==> src/rtl/vga_frame_sched.sv <==
// rtl/vga_frame_sched.sv - vblank-driven double-buffer swap and frame reader restart
// Frame scheduler: CPU CSR slave, swap on vblank, then base + restart writes to the reader.
module vga_frame_sched #(
  parameter int MM_CSR_ADDR_WIDTH = 4,
  parameter int MM_CSR_DATA_WIDTH = 32,
  parameter int BASE_REG_ADDR     = 1,
  parameter int CMD_REG_ADDR      = 0
) (
  input  logic                         clk,
  input  logic                         reset,
  input  logic                         vblank_start,
  input  logic [2:0]                   s_address,
  input  logic                         s_write,
  input  logic [MM_CSR_DATA_WIDTH-1:0] s_writedata,
  input  logic                         s_read,
  output logic [MM_CSR_DATA_WIDTH-1:0] s_readdata,
  output logic                         m_write,
  output logic [MM_CSR_ADDR_WIDTH-1:0] m_address,
  output logic [MM_CSR_DATA_WIDTH-1:0] m_writedata,
  input  logic                         m_waitrequest,
  output logic                         irq
);
  localparam int W = MM_CSR_DATA_WIDTH;

  typedef enum logic [1:0] {IDLE, WR_BASE, WR_CMD} state_t;

  state_t                       state_q;
  logic                         enable_q, enable_d, irq_en_q, irq_en_d;
  logic                         swap_pending_q, swap_pending_d;
  logic                         irq_flag_q, irq_flag_d, overrun_q, overrun_d;
  logic [W-1:0]                 back_addr_q, back_addr_d, front_addr_q, front_addr_d;
  logic [W-1:0]                 s_readdata_q, s_readdata_d;
  logic [15:0]                  frame_count_q;
  logic                         m_write_q;
  logic [MM_CSR_ADDR_WIDTH-1:0] m_address_q;
  logic [W-1:0]                 m_writedata_q;
  logic                         go, do_swap, done, wr_status;

  always_comb begin
    go        = vblank_start && enable_q && (state_q == IDLE);
    do_swap   = go && swap_pending_q;
    done      = m_write_q && !m_waitrequest;
    wr_status = s_write && (s_address == 3'd1);

    enable_d  = enable_q;
    irq_en_d  = irq_en_q;
    if (s_write && (s_address == 3'd0)) begin
      enable_d = s_writedata[0];
      irq_en_d = s_writedata[1];
    end
    back_addr_d = back_addr_q;
    if (s_write && (s_address == 3'd2))
      back_addr_d = {s_writedata[W-1:2], 2'b00};

    // Hardware sets take priority over same-cycle CPU clears.
    swap_pending_d = (s_write && (s_address == 3'd3)) || (swap_pending_q && !do_swap);
    irq_flag_d     = do_swap || (irq_flag_q && !(wr_status && s_writedata[1]));
    overrun_d      = (vblank_start && (state_q != IDLE)) ||
                     (overrun_q && !(wr_status && s_writedata[2]));
    front_addr_d   = do_swap ? back_addr_q : front_addr_q;

    s_readdata_d = '0;
    if (s_read) begin
      case (s_address)
        3'd0:    s_readdata_d = {{(W-2){1'b0}}, irq_en_q, enable_q};
        3'd1:    s_readdata_d = {{(W-3){1'b0}}, overrun_q, irq_flag_q, swap_pending_q};
        3'd2:    s_readdata_d = back_addr_q;
        3'd4:    s_readdata_d = front_addr_q;
        3'd5:    s_readdata_d = W'(frame_count_q);
        default: s_readdata_d = '0;
      endcase
    end
  end

  always_ff @(posedge clk) begin
    if (reset) begin
      enable_q       <= 1'b0;
      irq_en_q       <= 1'b0;
      swap_pending_q <= 1'b0;
      irq_flag_q     <= 1'b0;
      overrun_q      <= 1'b0;
      back_addr_q    <= '0;
      front_addr_q   <= '0;
      s_readdata_q   <= '0;
    end else begin
      enable_q       <= enable_d;
      irq_en_q       <= irq_en_d;
      swap_pending_q <= swap_pending_d;
      irq_flag_q     <= irq_flag_d;
      overrun_q      <= overrun_d;
      back_addr_q    <= back_addr_d;
      front_addr_q   <= front_addr_d;
      s_readdata_q   <= s_readdata_d;
    end
  end

  // Master sequencer: base write carries the post-swap front address, then restart.
  always_ff @(posedge clk) begin
    if (reset) begin
      state_q       <= IDLE;
      m_write_q     <= 1'b0;
      m_address_q   <= '0;
      m_writedata_q <= '0;
      frame_count_q <= '0;
    end else begin
      case (state_q)
        IDLE: begin
          if (go) begin
            state_q       <= WR_BASE;
            m_write_q     <= 1'b1;
            m_address_q   <= MM_CSR_ADDR_WIDTH'(BASE_REG_ADDR);
            m_writedata_q <= front_addr_d;
          end
        end
        WR_BASE: begin
          if (done) begin
            state_q       <= WR_CMD;
            m_address_q   <= MM_CSR_ADDR_WIDTH'(CMD_REG_ADDR);
            m_writedata_q <= W'(1);
          end
        end
        WR_CMD: begin
          if (done) begin
            state_q       <= IDLE;
            m_write_q     <= 1'b0;
            m_address_q   <= '0;
            m_writedata_q <= '0;
            frame_count_q <= frame_count_q + 16'd1;
          end
        end
        default: begin
          state_q   <= IDLE;
          m_write_q <= 1'b0;
        end
      endcase
    end
  end

  assign s_readdata  = s_readdata_q;
  assign m_write     = m_write_q;
  assign m_address   = m_address_q;
  assign m_writedata = m_writedata_q;
  assign irq         = irq_flag_q && irq_en_q;

endmodule
==> config.mk <==
export PLATFORM = ihp-sg13g2
export DESIGN_NAME = vga_frame_sched
export DESIGN_NICKNAME = d
export VERILOG_FILES = /design/src/rtl/vga_frame_sched.sv
export SDC_FILE = /design/constraint.sdc
export NUM_CORES = 1
export LEC_CHECK = 0
export ABC_AREA = 0
export CAP_MARGIN = 20
export CORE_AREA = 18 18 235 152
export CTS_CLUSTER_SIZE = 5
export DETAILED_ROUTE_END_ITERATION = 16
export DIE_AREA = 0 0 253 170
export DONT_BUFFER_PORTS = 1
export MAX_ROUTING_LAYER = Metal4
export PLACE_DENSITY = 0.6
export SYNTH_ARGS = -nofsm -noshare
export SYNTH_HDL_FRONTEND = slang
export SYNTH_SLANG_ARGS = --single-unit
==> constraint.sdc <==
create_clock -name clk -period 1.7 [get_ports clk]
set_clock_uncertainty 0.2 [all_clocks]
set_input_delay 0.255 -clock clk [delete_from_list [all_inputs] [get_ports clk]]
set_output_delay 0.255 -clock clk [all_outputs]
set_load 0.005 [all_outputs]
# Word level (Yosys, flattened, before mapping)
# Index checks and enable logic that the tools add are counted.
word_totals:
  out_inout_bits: 70
  ff_bits: 154
  in_bits: 41
  elab_cells: 77
op_classes:
  reduce_logical: 34
  n_eq_ne: 11
  muxes: 16
  bitwise: 2
  n_addsub: 1
op_table:
  columns: ["op", "n"]
  rows:
  - ["one-hot mux 32 bit (5 select lines)", 1]
  - ["two-way mux 32 bit", 4]
  - ["one-hot mux 32 bit (3 select lines)", 1]
  - ["adder 16 x 1 -> 16 bit (second input constant)", 1]
  - ["logical AND 1 bit", 15]
  - ["AND reduction 3 bit", 3]
  - ["two-way mux 4 bit", 2]
  - ["one-hot mux 4 bit (2 select lines)", 1]
  - ["equality test 3 x 2 -> 1 bit (second input constant)", 2]
  - ["equality test 3 bit (second input constant)", 2]
  - ["two-way mux 2 bit", 3]
  - ["inequality test 2 bit (second input constant)", 3]
  - ["one-hot mux 2 bit (3 select lines)", 1]
  - ["zero test 1 bit", 4]
  - ["AND reduction 4 bit", 1]
  - ["nonzero test 2 bit", 2]
  - ["OR reduction 2 bit", 2]
  - ["equality test 3 x 1 -> 1 bit (second input constant)", 1]
  - ["zero test 3 bit", 1]
  - ["logical OR 1 bit", 3]
  - ["one-hot mux 1 bit (3 select lines)", 1]
  - ["nonzero test 3 bit", 1]
  - ["equality test 2 x 1 -> 1 bit (second input constant)", 1]
  - ["equality test 2 bit (second input constant)", 1]
  - ["other kinds (5)", 7]

# Depth between registers and ports, before layout
# Gate-level depths: netlist of the first run.
depth:
  depth_word: 6
  ltp_mapped: 7
  ltp_nobuf: 4

# Worst setup path after synthesis of the first run
# OpenSTA, ideal clock, no wires.
synth_timing:
  path_kind: "input-to-reg"
  startpoint: "in m_waitrequest"
  endpoint: "reg frame_count_q[15]"
  path_buffers: 2
  arrival_time_ps: 997
  required_time_ps: 1375
  cell_stages: 6
  setup_ps: 125
  setup_slack_ps: 378
  cell_sequence: "nand3b_1 buf_1 or4_1 buf_4 or3_1 a21oi_2"
synth_between:
  elab_chain_len: 3
synth_lines:
  columns: ["element", "line_no", "text"]
  rows:
  - ["from (decl)", "20", "input logic m_waitrequest,"]
  - ["zero test 1 bit", "42", "done = m_write_q && !m_waitrequest;"]
  - ["logical AND 1 bit", "42", null]
  - ["AND reduction 2 bit (no line)", null, null]
  - ["to (signal assigned)", "128", "frame_count_q <= frame_count_q + 16'd1;"]
  - ["to (decl)", "33", "logic [15:0] frame_count_q;"]
# Every way passes these cells.
# A chain may end at the register's enable or synchronous reset.

# Worst setup path after layout of the first run
layout_timing:
  startpoint: "in s_address[0]"
  endpoint: "reg overrun_q"
layout_between:
  elab_chain_len: 6
layout_lines:
  columns: ["element", "line_no", "text"]
  rows:
  - ["from (decl)", "12", "input logic [2:0] s_address,"]
  - ["equality test 3 x 1 -> 1 bit", "43", "wr_status = s_write && (s_address == 3'd1);"]
  - ["logical AND 1 bit", "43", null]
  - ["logical AND 1 bit", "59", "(overrun_q && !(wr_status && s_writedata[2]));"]
  - ["zero test 1 bit", "59", null]
  - ["logical AND 1 bit", "59", null]
  - ["logical OR 1 bit", "58", "overrun_d = (vblank_start && (state_q != IDLE)) ||"]
  - ["to (signal assigned)", "90", "overrun_q <= overrun_d;"]
  - ["to (decl)", "30", "logic irq_flag_q, irq_flag_d, overrun_q, overrun_d;"]
# Every way passes these cells.

==> out/summary.txt, run 1 <==
Fmax - 613.0 MHz
Placed insts - 899
Nets@finish - 1089
# diodes - 0
Sw Share - 15.12%
Tapcells - 0
DR WL Metal4 - 771 um
CTS Sinks - 151
Final setup fails - 0
Comb pwr share - 2.7%
DRT Metal2 WL - 14.24 mm
Reg-to-Reg End - frame_count_q[8]
Worst-Margin Slew - 425.2 ps
CTS tree - done
Top cells by count, synth - dfrbpq_1 (151), nand2_1 (139), a21oi_1 (114)
Most common cell in the netlist - dfrbpq_1
Die Area - 43010 um^2
GRT Total Usage - 11.66%
Final worst-path cycle share - 95.97%
Global route total overflow - 0
Share of cells above drive strength 1 - 7.678%
Reg2reg start - m_write
Leading area contributor after synthesis - dfrbpq_1
CTS root buf - buf_8
Vias per inst - 5.559
Leakage power - 837.5 nW
Net Switching - 1.382 mW
CP endpoint - overrun_q
Worst skew pair latency - 370 ps
DR vias - 5865
Routed wire length - 27.53 mm
Die Ht - 170 um
Hpwl dp - 19.57 mm
# rows - 35
Fin crit period - 1631 ps
Type of origin of the critical path - input port
Clock slew seen by the registers of the worst setup and hold paths - 20 ps
TritonCTS buffer count - 49
Io pins - 111
Post-CTS setup buffer count - 0
Critical path type - input port to flop
Synth Warn # - 1
DRT iter0 DRCs - 278
First-pass GRT wire length - 41.48 mm
Routed Antenna Nets - 0
Peak supply drop - 12.05 mV
Routed wire length on Metal3 - 12.52 mm
Clock tree buffer depth - 3
Area share of the largest cell type after synthesis - 57.74%
FF-to-FF path depth - 5
WHS - -1.595 ps
Distinct cells, synth - 34
Area Growth Syn to Fin - 32.36%
Die X - 253 um
Gpl congestion - 0.6248
Slew margin rel. - 83.04%
Slew Limit Fails - 0
Setup TNS - 0 ps
Register area share after synthesis - 57.74%
Max capacitance violation total - 0
Sequential Power Share - 53.2%
Worst hold path type - input port to flop
CORE AREA - 28640 um^2
Clock power share - 44.1%
DR DRC count - 0
WP data required - 1740 ps
Post-route non-filler standard cell count - 1055
Antenna violations before repair - 0
Failing checks - hold timing, fanout limit
Drt pass-1 iters - 4
Post-synth top flop - dfrbpq_1
Flop-to-flop setup slack - 120 ps
Status - finished with violations
Post-Syn Area - 12810 um^2
Final hold violation count - 2
FILL cells - 1484
CP arrival - 1680 ps
Worst setup path startpoint - s_address[0]
Mean routed wirelength per cell - 26.09 um
Vias in the first global route - 5999
Synthesized flop and latch total - 151
Largest net degree at the start of global routing - 48
Port Buffer Count - 0
Syn_area_per_cell - 17.06 um^2
Crit. End Element - flop
Initial Util - 44.74%
Top cells by area, synth - dfrbpq_1 (58%), a21oi_1 (8.1%), nand2_1 (7.9%), nor2_1 (3.4%), a21o_1 (3.2%)
Pins over their fanout limit - 1
RSZ-0062 raised after global routing - no
Synth Instances - 751
P per Cell Area - 538.7 nW/um^2
# H-tree levels - 5
Cell-internal power - 7.754 mW
Crit Path Max Fanout - 8
registers in the layout (all words and copies together), names as in the netlist:
register / flops
irq_en_q: 1
irq_flag_q: 1
m_address: 1
overrun_q: 1
back_addr_q: 30
front_addr_q: 32
state_q: 2
m_write: 1
frame_count_q: 16
m_writedata: 32
enable_q: 1
s_readdata: 32
swap_pending_q: 1
per-stage QoR:
| stage | utilization, % | power, mW | instance area (um^2) | hold WS [ps] | setup slack (ps) |
|---|---|---|---|---|---|
| 2_1_floorplan | - | 5.023 | 13920 | 66.87 | 378.0 |
| 3_3_place_gp | 48.47 | 5.029 | 13880 | 89.94 | 255.5 |
| 3_5_place_dp | 48.47 | 5.032 | 13880 | 91.57 | 215.5 |
| 4_1_cts | 58.91 | 9.155 | 16870 | 2.428 | 23.30 |
| 5_1_grt | 59.21 | 9.379 | 16960 | 32.46 | 15.99 |
| 6_report | 59.21 | 9.136 | 16960 | -1.595 | 68.56 |
layout by cell type (no fill, tap or decap), types with 30 or more instances in the layout:
cell type	netlist	final
a22oi_1	30	30
a21o_1	32	32
nor2b_1	37	37
tiehi	1	151
buf_8	0	35
dfrbpq_1	151	150
buf_1	43	52
a21oi_1	114	114
nor2_1	60	60
dlygate4sd3_1	0	88
nand2_1	139	139
what timing repair did:
action,in CTS,in global routing
endpoints found under the setup margin,0,18
hold buffers,88,0
hold endpoints to repair,107,0
gates resized for setup,0,7
final cells by class:
class                      count  area, um^2  area share, %
sequential                   151        7399          43.63
multi-input combinational    516        4763          28.08
timing repair buffer         161        2045          12.06
clock buffer                  49        1504          8.869
tie                          154        1118          6.590
inverter                      15       81.65         0.4814
clock inverter                 9       48.99         0.2889
critical path: stages:
cell	delay, ps
dlygate4sd3_1	420
buf_1	200
nand4_1	200
o21ai_1	140
a21oi_1	80
dlygate4sd3_1	380
cell families after synthesis:
| family | count (synthesis) | share of synthesized area, % |
|---|---|---|
| compound gates | 192 | 15.09 |
| flops | 151 | 57.74 |
| xor+xnor | 9 | 1.020 |
| mux | 7 | 1.303 |
| other cells | 2 | 0.1133 |
| buf+inv | 82 | 5.027 |
| simple gates | 308 | 19.71 |
power groups by stage:
stage	clock network, mW	logic (mW)	registers (mW)
floorplan	0	0.133	4.89
global placement	0	0.134	4.90
detailed placement	0	0.136	4.90
CTS	4.07	0.233	4.86
global route	4.25	0.272	4.86
finish	4.03	0.248	4.86
metal layers:
layer	part of all wire (%)	track usage (%)	vias up
Metal5	0	-	-
Metal2	52	20.51	2661
Metal3	45	13.72	125
Metal4	2.8	0.07267	0
Metal1	-	-	3079
worst min-delay path by stage:
stage / start / endpoint / slack (ps) / depth (start not counted)
detailed placement: front_addr_q[1] / front_addr_q[1] / 90 / 2
global route: reset / m_writedata[29] / 30 / 3
CTS: reset / m_writedata[2] / 2 / 3
finish: reset / m_writedata[29] / -2 / 3
floorplan: front_addr_q[1] / front_addr_q[1] / 70 / 2
global placement: front_addr_q[1] / front_addr_q[1] / 90 / 2
Power figures use the tool's default switching activity.
==> run 2: changes to the inputs <==
--- a/config.mk
+++ b/config.mk
@@ -7,13 +7,14 @@
 export LEC_CHECK = 0
 export ABC_AREA = 0
 export CAP_MARGIN = 20
-export CORE_AREA = 18 18 235 152
+export CORE_AREA = 18 18 228 148
 export CTS_CLUSTER_SIZE = 5
 export DETAILED_ROUTE_END_ITERATION = 16
-export DIE_AREA = 0 0 253 170
+export DIE_AREA = 0 0 246 166
 export DONT_BUFFER_PORTS = 1
 export MAX_ROUTING_LAYER = Metal4
-export PLACE_DENSITY = 0.6
+export PLACE_DENSITY = 0.63
+export SLEW_MARGIN = 0
 export SYNTH_ARGS = -nofsm -noshare
 export SYNTH_HDL_FRONTEND = slang
 export SYNTH_SLANG_ARGS = --single-unit
==> run 2 against run 1 <==
Against the previous run: the run ends with fanout limit unresolved; first-iteration DRC count shrank 9.0%; non-clock buffer count stayed put; sequential power about the same; final area decreased by 0.13%; routed wire length rose by 2.7%; setup slack improved by 1.6 ps; largest cell class unchanged; clock-buffer cell count stayed put; critical endpoint is now frame_count_q[15]; critical path depth decreased by 1.
==> out/summary.txt, run 2 (same netlist as run 1, synthesis figures left out) <==
Tapcells - 0 (unchanged)
CP arrival - 1680 ps (about the same)
Final worst-path cycle share - 95.87% (was 95.97%)
RSZ-0062 raised after global routing - no (unchanged)
Hold Crit Depth - 4 (was 3)
Flop-to-flop setup slack - 70 ps (was 120 ps)
Slew Limit Fails - 0 (unchanged)
DR vias - 5872 (was 5865)
FF-to-FF path depth - 5 (unchanged)
Min-Delay Startpoint - s_address[1] (was reset)
Total power - 9.156 mW (was 9.136 mW)
WP data required - 1750 ps (was 1740 ps)
Drt pass-1 iters - 4 (unchanged)
Area Growth Syn to Fin - 32.19% (was 32.36%)
Post-route non-filler standard cell count - 1055 (unchanged)
Critical path type - flop to flop (was input port to flop)
Fin crit period - 1630 ps (was 1631 ps)
# rows - 34 (was 35)
Hpwl dp - 19.77 mm (was 19.57 mm)
Leading cell types in the layout, fill and taps excluded - dfrbpq_1 (151), tiehi (151), nand2_1 (139) (was tiehi (151), dfrbpq_1 (150), nand2_1 (139))
Slowest CP cell - dlygate4sd3_1 (unchanged)
GRT Total Usage - 12.69% (was 11.66%)
Initial Util - 47.53% (was 44.74%)
CORE AREA - 26960 um^2 (was 28640 um^2)
CTS root buf - buf_8 (unchanged)
CP Buf/Inv Count - 1 (was 3)
Slew margin rel. - 89.48% (was 83.04%)
Worst-Margin Slew - 263.7 ps (was 425.2 ps)
Peak supply drop - 18.23 mV (was 12.05 mV)
Post-CTS setup buffer count - 0 (unchanged)
Worst skew pair latency - 370 ps (about the same)
Crit path cell chain - nand2b_2 > or4_1 > or3_1 > a21oi_2 > dlygate4sd3_1 (was dlygate4sd3_1 > buf_1 > nand4_1 > o21ai_1 > a21oi_1 > dlygate4sd3_1)
Die X - 246 um (was 253 um)
Cell family with most CP delay - simple AND/OR/NAND/NOR gates (was buffers and inverters)
Reg-to-Reg End - frame_count_q[15] (was frame_count_q[8])
Clock tree buffer depth - 3 (unchanged)
Hold-critical path endpoint - s_readdata[11] (was m_writedata[29])
Io pins - 111 (unchanged)
Largest net degree at the start of global routing - 47 (was 48)
Nets@finish - 1089 (unchanged)
# H-tree levels - 5 (unchanged)
Share of cells above drive strength 1 - 6.540% (was 7.678%)
Placed insts - 898 (was 899)
P per Cell Area - 540.6 nW/um^2 (was 538.7 nW/um^2)
CTS Sinks - 151 (unchanged)
Type of origin of the critical path - flop (was input port)
Failing checks - fanout limit (was hold timing, fanout limit)
Fmax - 613.5 MHz (was 613.0 MHz)
Pins over their fanout limit - 1 (unchanged)
Multi-input gate area - 4763 um^2 (unchanged)
Status - finished with violations (unchanged)
FILL cells - 1362 (was 1484)
Worst hold path type - input port to flop (unchanged)
Routed Antenna Nets - 0 (unchanged)
Crit. End Element - flop (unchanged)
Gpl congestion - 0.6443 (was 0.6248)
# diodes - 0 (unchanged)
Setup TNS - 0 ps (unchanged)
First-pass GRT wire length - 44.02 mm (was 41.48 mm)
Die Ht - 166 um (was 170 um)
DRT iter0 DRCs - 253 (was 278)
Clock slew seen by the registers of the worst setup and hold paths - 30 ps (was 20 ps)
Leakage power - 733.6 nW (was 837.5 nW)
Final hold violation count - 0 (was 2)
Die Area - 40840 um^2 (was 43010 um^2)
TritonCTS buffer count - 49 (unchanged)
Seq. cell area - 7397 um^2 (was 7399 um^2)
Routed wire length - 28.28 mm (was 27.53 mm)
Global route total overflow - 0 (unchanged)
Port Buffer Count - 0 (unchanged)
DR DRC count - 0 (unchanged)
Max capacitance violation total - 0 (unchanged)
Antenna violations before repair - 0 (unchanged)
Final setup fails - 0 (unchanged)
Vias in the first global route - 6117 (was 5999)
CP max stage delay - 360 ps (was 420 ps)
Crit Path Max Fanout - 7 (was 8)
Mean routed wirelength per cell - 26.81 um (was 26.09 um)
Vias per inst - 5.566 (was 5.559)
Reg2reg start - state_q[0] (was m_write)
CTS tree - done (unchanged)
run 2: changes by cell type in the layout (fill, tap and decap cells not counted), sizes merged:
cell / previous run / this run
buf: 122 / 121
dlygate4sd2: 0 / 1
run 2: repair_timing:
action,CTS,global route
hold buffers,89,0
resized for setup,0,5
endpoints found under the hold margin,113,0
endpoints found under the setup margin,0,14
run 2: how the worst max path moves through the flow:
stage / startpoint / endpoint / cells after the start
after floorplan: m_waitrequest / frame_count_q[15] / 6
after global placement: state_q[0] / m_writedata[9] / 7
after detailed placement: state_q[0] / front_addr_q[10] / 7
after CTS: reset / m_writedata[1] / 3
after global routing: m_write / frame_count_q[9] / 6
final: state_q[0] / frame_count_q[15] / 5
run 2: routing by layer:
layer | vias to the layer above | GRT usage, % | wire length, um
Metal1 | 3075 | - | -
Metal2 | 2661 | 22.32 | 14620
Metal3 | 136 | 14.89 | 12700
Metal4 | 0 | 0.2346 | 966
Metal5 | - | - | 0
run 2: stage by stage:
step / setup slack (ps) / hold WS (ps) / utilization [%] / instance area (um^2)
2_1_floorplan: 378.0 / 66.87 / - / 13920
3_3_place_gp: 259.4 / 93.18 / 51.39 / 13850
3_5_place_dp: 226.8 / 91.14 / 51.39 / 13850
5_1_grt: 2.150 / 29.20 / 62.83 / 16940
4_1_cts: 16.20 / 4.828 / 62.54 / 16860
6_report: 70.13 / 21.13 / 62.83 / 16940
run 2: report_power, final:
| part | internal, mW | switching [mW] |
|---|---|---|
| combinational | 0.111 | 0.138 |
| clock | 2.80 | 1.25 |
| sequential | 4.84 | 0.0159 |
| total | 7.76 | 1.40 |
run 2: final cells by class:
type / instances / area share (%)
clock buffers: 49 / 8.881
clock inverters: 9 / 0.2892
inverters: 15 / 0.4821
multi-input cells: 516 / 28.12
flip-flops and latches: 151 / 43.67
tie cells: 154 / 6.599
repair buffers: 161 / 11.96
run 2: worst reg2reg max path, delay by kind of cell (launching register included):
kind            cells  stage delay, ps
compound gates      1              60
flops               1             220
buf+inv             1             360
simple gates        3             660
==> run 3: changes to the inputs <==
--- a/config.mk
+++ b/config.mk
@@ -7,10 +7,10 @@
 export LEC_CHECK = 0
 export ABC_AREA = 0
 export CAP_MARGIN = 20
-export CORE_AREA = 18 18 228 148
+export CORE_AREA = 18 18 181 184
 export CTS_CLUSTER_SIZE = 5
 export DETAILED_ROUTE_END_ITERATION = 16
-export DIE_AREA = 0 0 246 166
+export DIE_AREA = 0 0 199 202
 export DONT_BUFFER_PORTS = 1
 export MAX_ROUTING_LAYER = Metal4
 export PLACE_DENSITY = 0.63
==> run 3 against run 2 <==
Against the previous run: the flow still finishes with violations (fanout limit); clock power about the same; utilization grew 1.9 points; register-to-register slack gained 20 ps; critical path type unchanged; critical endpoint is now frame_count_q[6].
==> out/summary.txt, run 3 (same netlist as run 1, synthesis figures left out) <==
Status - finished with violations (unchanged)
Failing checks - fanout limit (unchanged)
Worst-Margin Slew - 403.5 ps (was 263.7 ps)
Max capacitance violation total - 0 (unchanged)
Drt pass-1 iters - 4 (unchanged)
TritonCTS buffer count - 49 (unchanged)
Initial Util - 48.45% (was 47.53%)
Fmax - 620.7 MHz (was 613.5 MHz)
FILL cells - 1322 (was 1362)
Leakage power - 692.3 nW (was 733.6 nW)
Final core occ - 64.74% (was 62.83%)
Die X - 199 um (was 246 um)
Vias per inst - 5.500 (was 5.566)
Gpl congestion - 0.6504 (was 0.6443)
Slew Limit Fails - 0 (unchanged)
# H-tree levels - 5 (unchanged)
Reg2reg start - state_q[0] (unchanged)
Slew margin rel. - 83.91% (was 89.48%)
Global route total overflow - 0 (unchanged)
Final setup fails - 0 (unchanged)
Clock tree buffer depth - 3 (unchanged)
CP endpoint - frame_count_q[6] (was frame_count_q[15])
Routed Antenna Nets - 0 (unchanged)
Fin crit period - 1611 ps (was 1630 ps)
Crit. End Element - flop (unchanged)
CP arrival - 1660 ps (was 1680 ps)
# rows - 43 (was 34)
# diodes - 0 (unchanged)
Io pins - 111 (unchanged)
Multi-input gate area - 4774 um^2 (was 4763 um^2)
Routed wire length on Metal3 - 12.40 mm (was 12.70 mm)
Largest net degree at the start of global routing - 55 (was 47)
Type of origin of the critical path - flop (unchanged)
P per Cell Area - 534.1 nW/um^2 (was 540.6 nW/um^2)
Setup TNS - 0 ps (unchanged)
Flop-to-flop setup slack - 90 ps (was 70 ps)
CORE AREA - 26450 um^2 (was 26960 um^2)
CTS tree - done (unchanged)
First-pass GRT wire length - 42.66 mm (was 44.02 mm)
RSZ-0062 raised after global routing - no (unchanged)
Seq. cell area - 7397 um^2 (unchanged)
Placed insts - 901 (was 898)
Tapcells - 0 (unchanged)
FF-to-FF path depth - 6 (was 5)
Vias in the first global route - 6125 (was 6117)
Clock slew seen by the registers of the worst setup and hold paths - 30 ps (about the same)
Antenna violations before repair - 0 (unchanged)
GRT Total Usage - 12.71% (was 12.69%)
DR DRC count - 0 (unchanged)
Post-route non-filler standard cell count - 1068 (was 1055)
Reg-to-Reg End - frame_count_q[6] (was frame_count_q[15])
Leading cell types in the layout, fill and taps excluded - dfrbpq_1 (151), tiehi (151), nand2_1 (139) (unchanged)
Routed wire length - 28.08 mm (was 28.28 mm)
Share of cells above drive strength 1 - 6.835% (was 6.540%)
Worst setup path startpoint - state_q[0] (unchanged)
Die Area - 40200 um^2 (was 40840 um^2)
Hold Crit Depth - 4 (unchanged)
DR WL Metal4 - 978 um (was 966 um)
DRT iter0 DRCs - 361 (was 253)
CTS root buf - buf_8 (unchanged)
Port Buffer Count - 0 (unchanged)
Critical path type - flop to flop (unchanged)
Die Ht - 202 um (was 166 um)
Pins over their fanout limit - 1 (unchanged)
DR vias - 5874 (was 5872)
Worst hold path type - input port to flop (unchanged)
Final worst-path cycle share - 94.77% (was 95.87%)
Area Growth Syn to Fin - 33.63% (was 32.19%)
Crit Path Max Fanout - 8 (was 7)
Hpwl dp - 19.05 mm (was 19.77 mm)
Peak supply drop - 9.275 mV (was 18.23 mV)
Worst skew pair latency - 370 ps (about the same)
Nets@finish - 1102 (was 1089)
DRT Metal2 WL - 14.70 mm (was 14.62 mm)
CTS Sinks - 151 (unchanged)
WP data required - 1750 ps (about the same)
Final hold violation count - 0 (unchanged)
Mean routed wirelength per cell - 26.29 um (was 26.81 um)
## run 3: cell count changes in the layout (fill, tap and decap cells not counted)
| cell | previous run | this run |
|---|---|---|
| nor4_1 | 4 | 3 |
| buf_1 | 63 | 64 |
| dlygate4sd3_1 | 88 | 96 |
| and3_1 | 1 | 2 |
| and3_2 | 2 | 1 |
| nor4_2 | 1 | 2 |
| buf_2 | 6 | 10 |
## run 3: layout make-up
cell class,instances,share of cell area (%)
flip-flops and latches,151,43.20
repair buffers,174,12.84
tie cells,154,6.527
clock inverters,9,0.2861
multi-input cells,516,27.88
inverters,15,0.4768
clock buffers,49,8.785
## run 3: layer usage
metal	share of wire [%]	global-route usage, %	vias up
Metal3	44	14.64	107
Metal5	0	-	-
Metal1	-	-	3108
Metal2	52	22.97	2659
Metal4	3.5	0.06452	0
## run 3: worst min path at each step
| stage | startpoint | to | slack [ps] |
|---|---|---|---|
| floorplan | front_addr_q[1] | front_addr_q[1] | 70 |
| global placement | front_addr_q[0] | front_addr_q[0] | 90 |
| detailed placement | front_addr_q[21] | front_addr_q[21] | 100 |
| CTS | s_address[1] | s_readdata[5] | 0.4 |
| global route | s_address[1] | s_readdata[17] | 30 |
| finish | s_address[1] | s_readdata[5] | 30 |
## run 3: report_power, final
part | internal (mW) | switching [mW] | total, mW
combinational | 0.117 | 0.141 | 0.257
sequential | 4.84 | 0.0152 | 4.86
clock | 2.80 | 1.23 | 4.03
## run 3: critical path: stages, from the launching register on
cell and delay [ps]:
dfrbpq_1 220, nand2b_2 160, buf_1 160, nor4_1 200, xnor2_1 130, nor2_1 40
dlygate4sd3_1 370
## run 3: stage by stage
stage	instance area [um^2]	worst slack, ps	power [mW]	hold slack (ps)
4_1_cts	16980	22.87	9.163	0.3948
3_3_place_gp	13860	149.0	5.028	87.33
2_1_floorplan	13920	378.0	5.023	66.87
6_report	17120	88.94	9.145	27.42
5_1_grt	17120	7.358	9.399	33.09
3_5_place_dp	13860	60.95	5.032	101.7
## run 3: timing repair
action	in CTS	in global routing
endpoints found under the setup margin	0	45
hold buffers	96	1
gates resized for setup	0	7
hold endpoints to repair	106	1
setup buffers	0	3
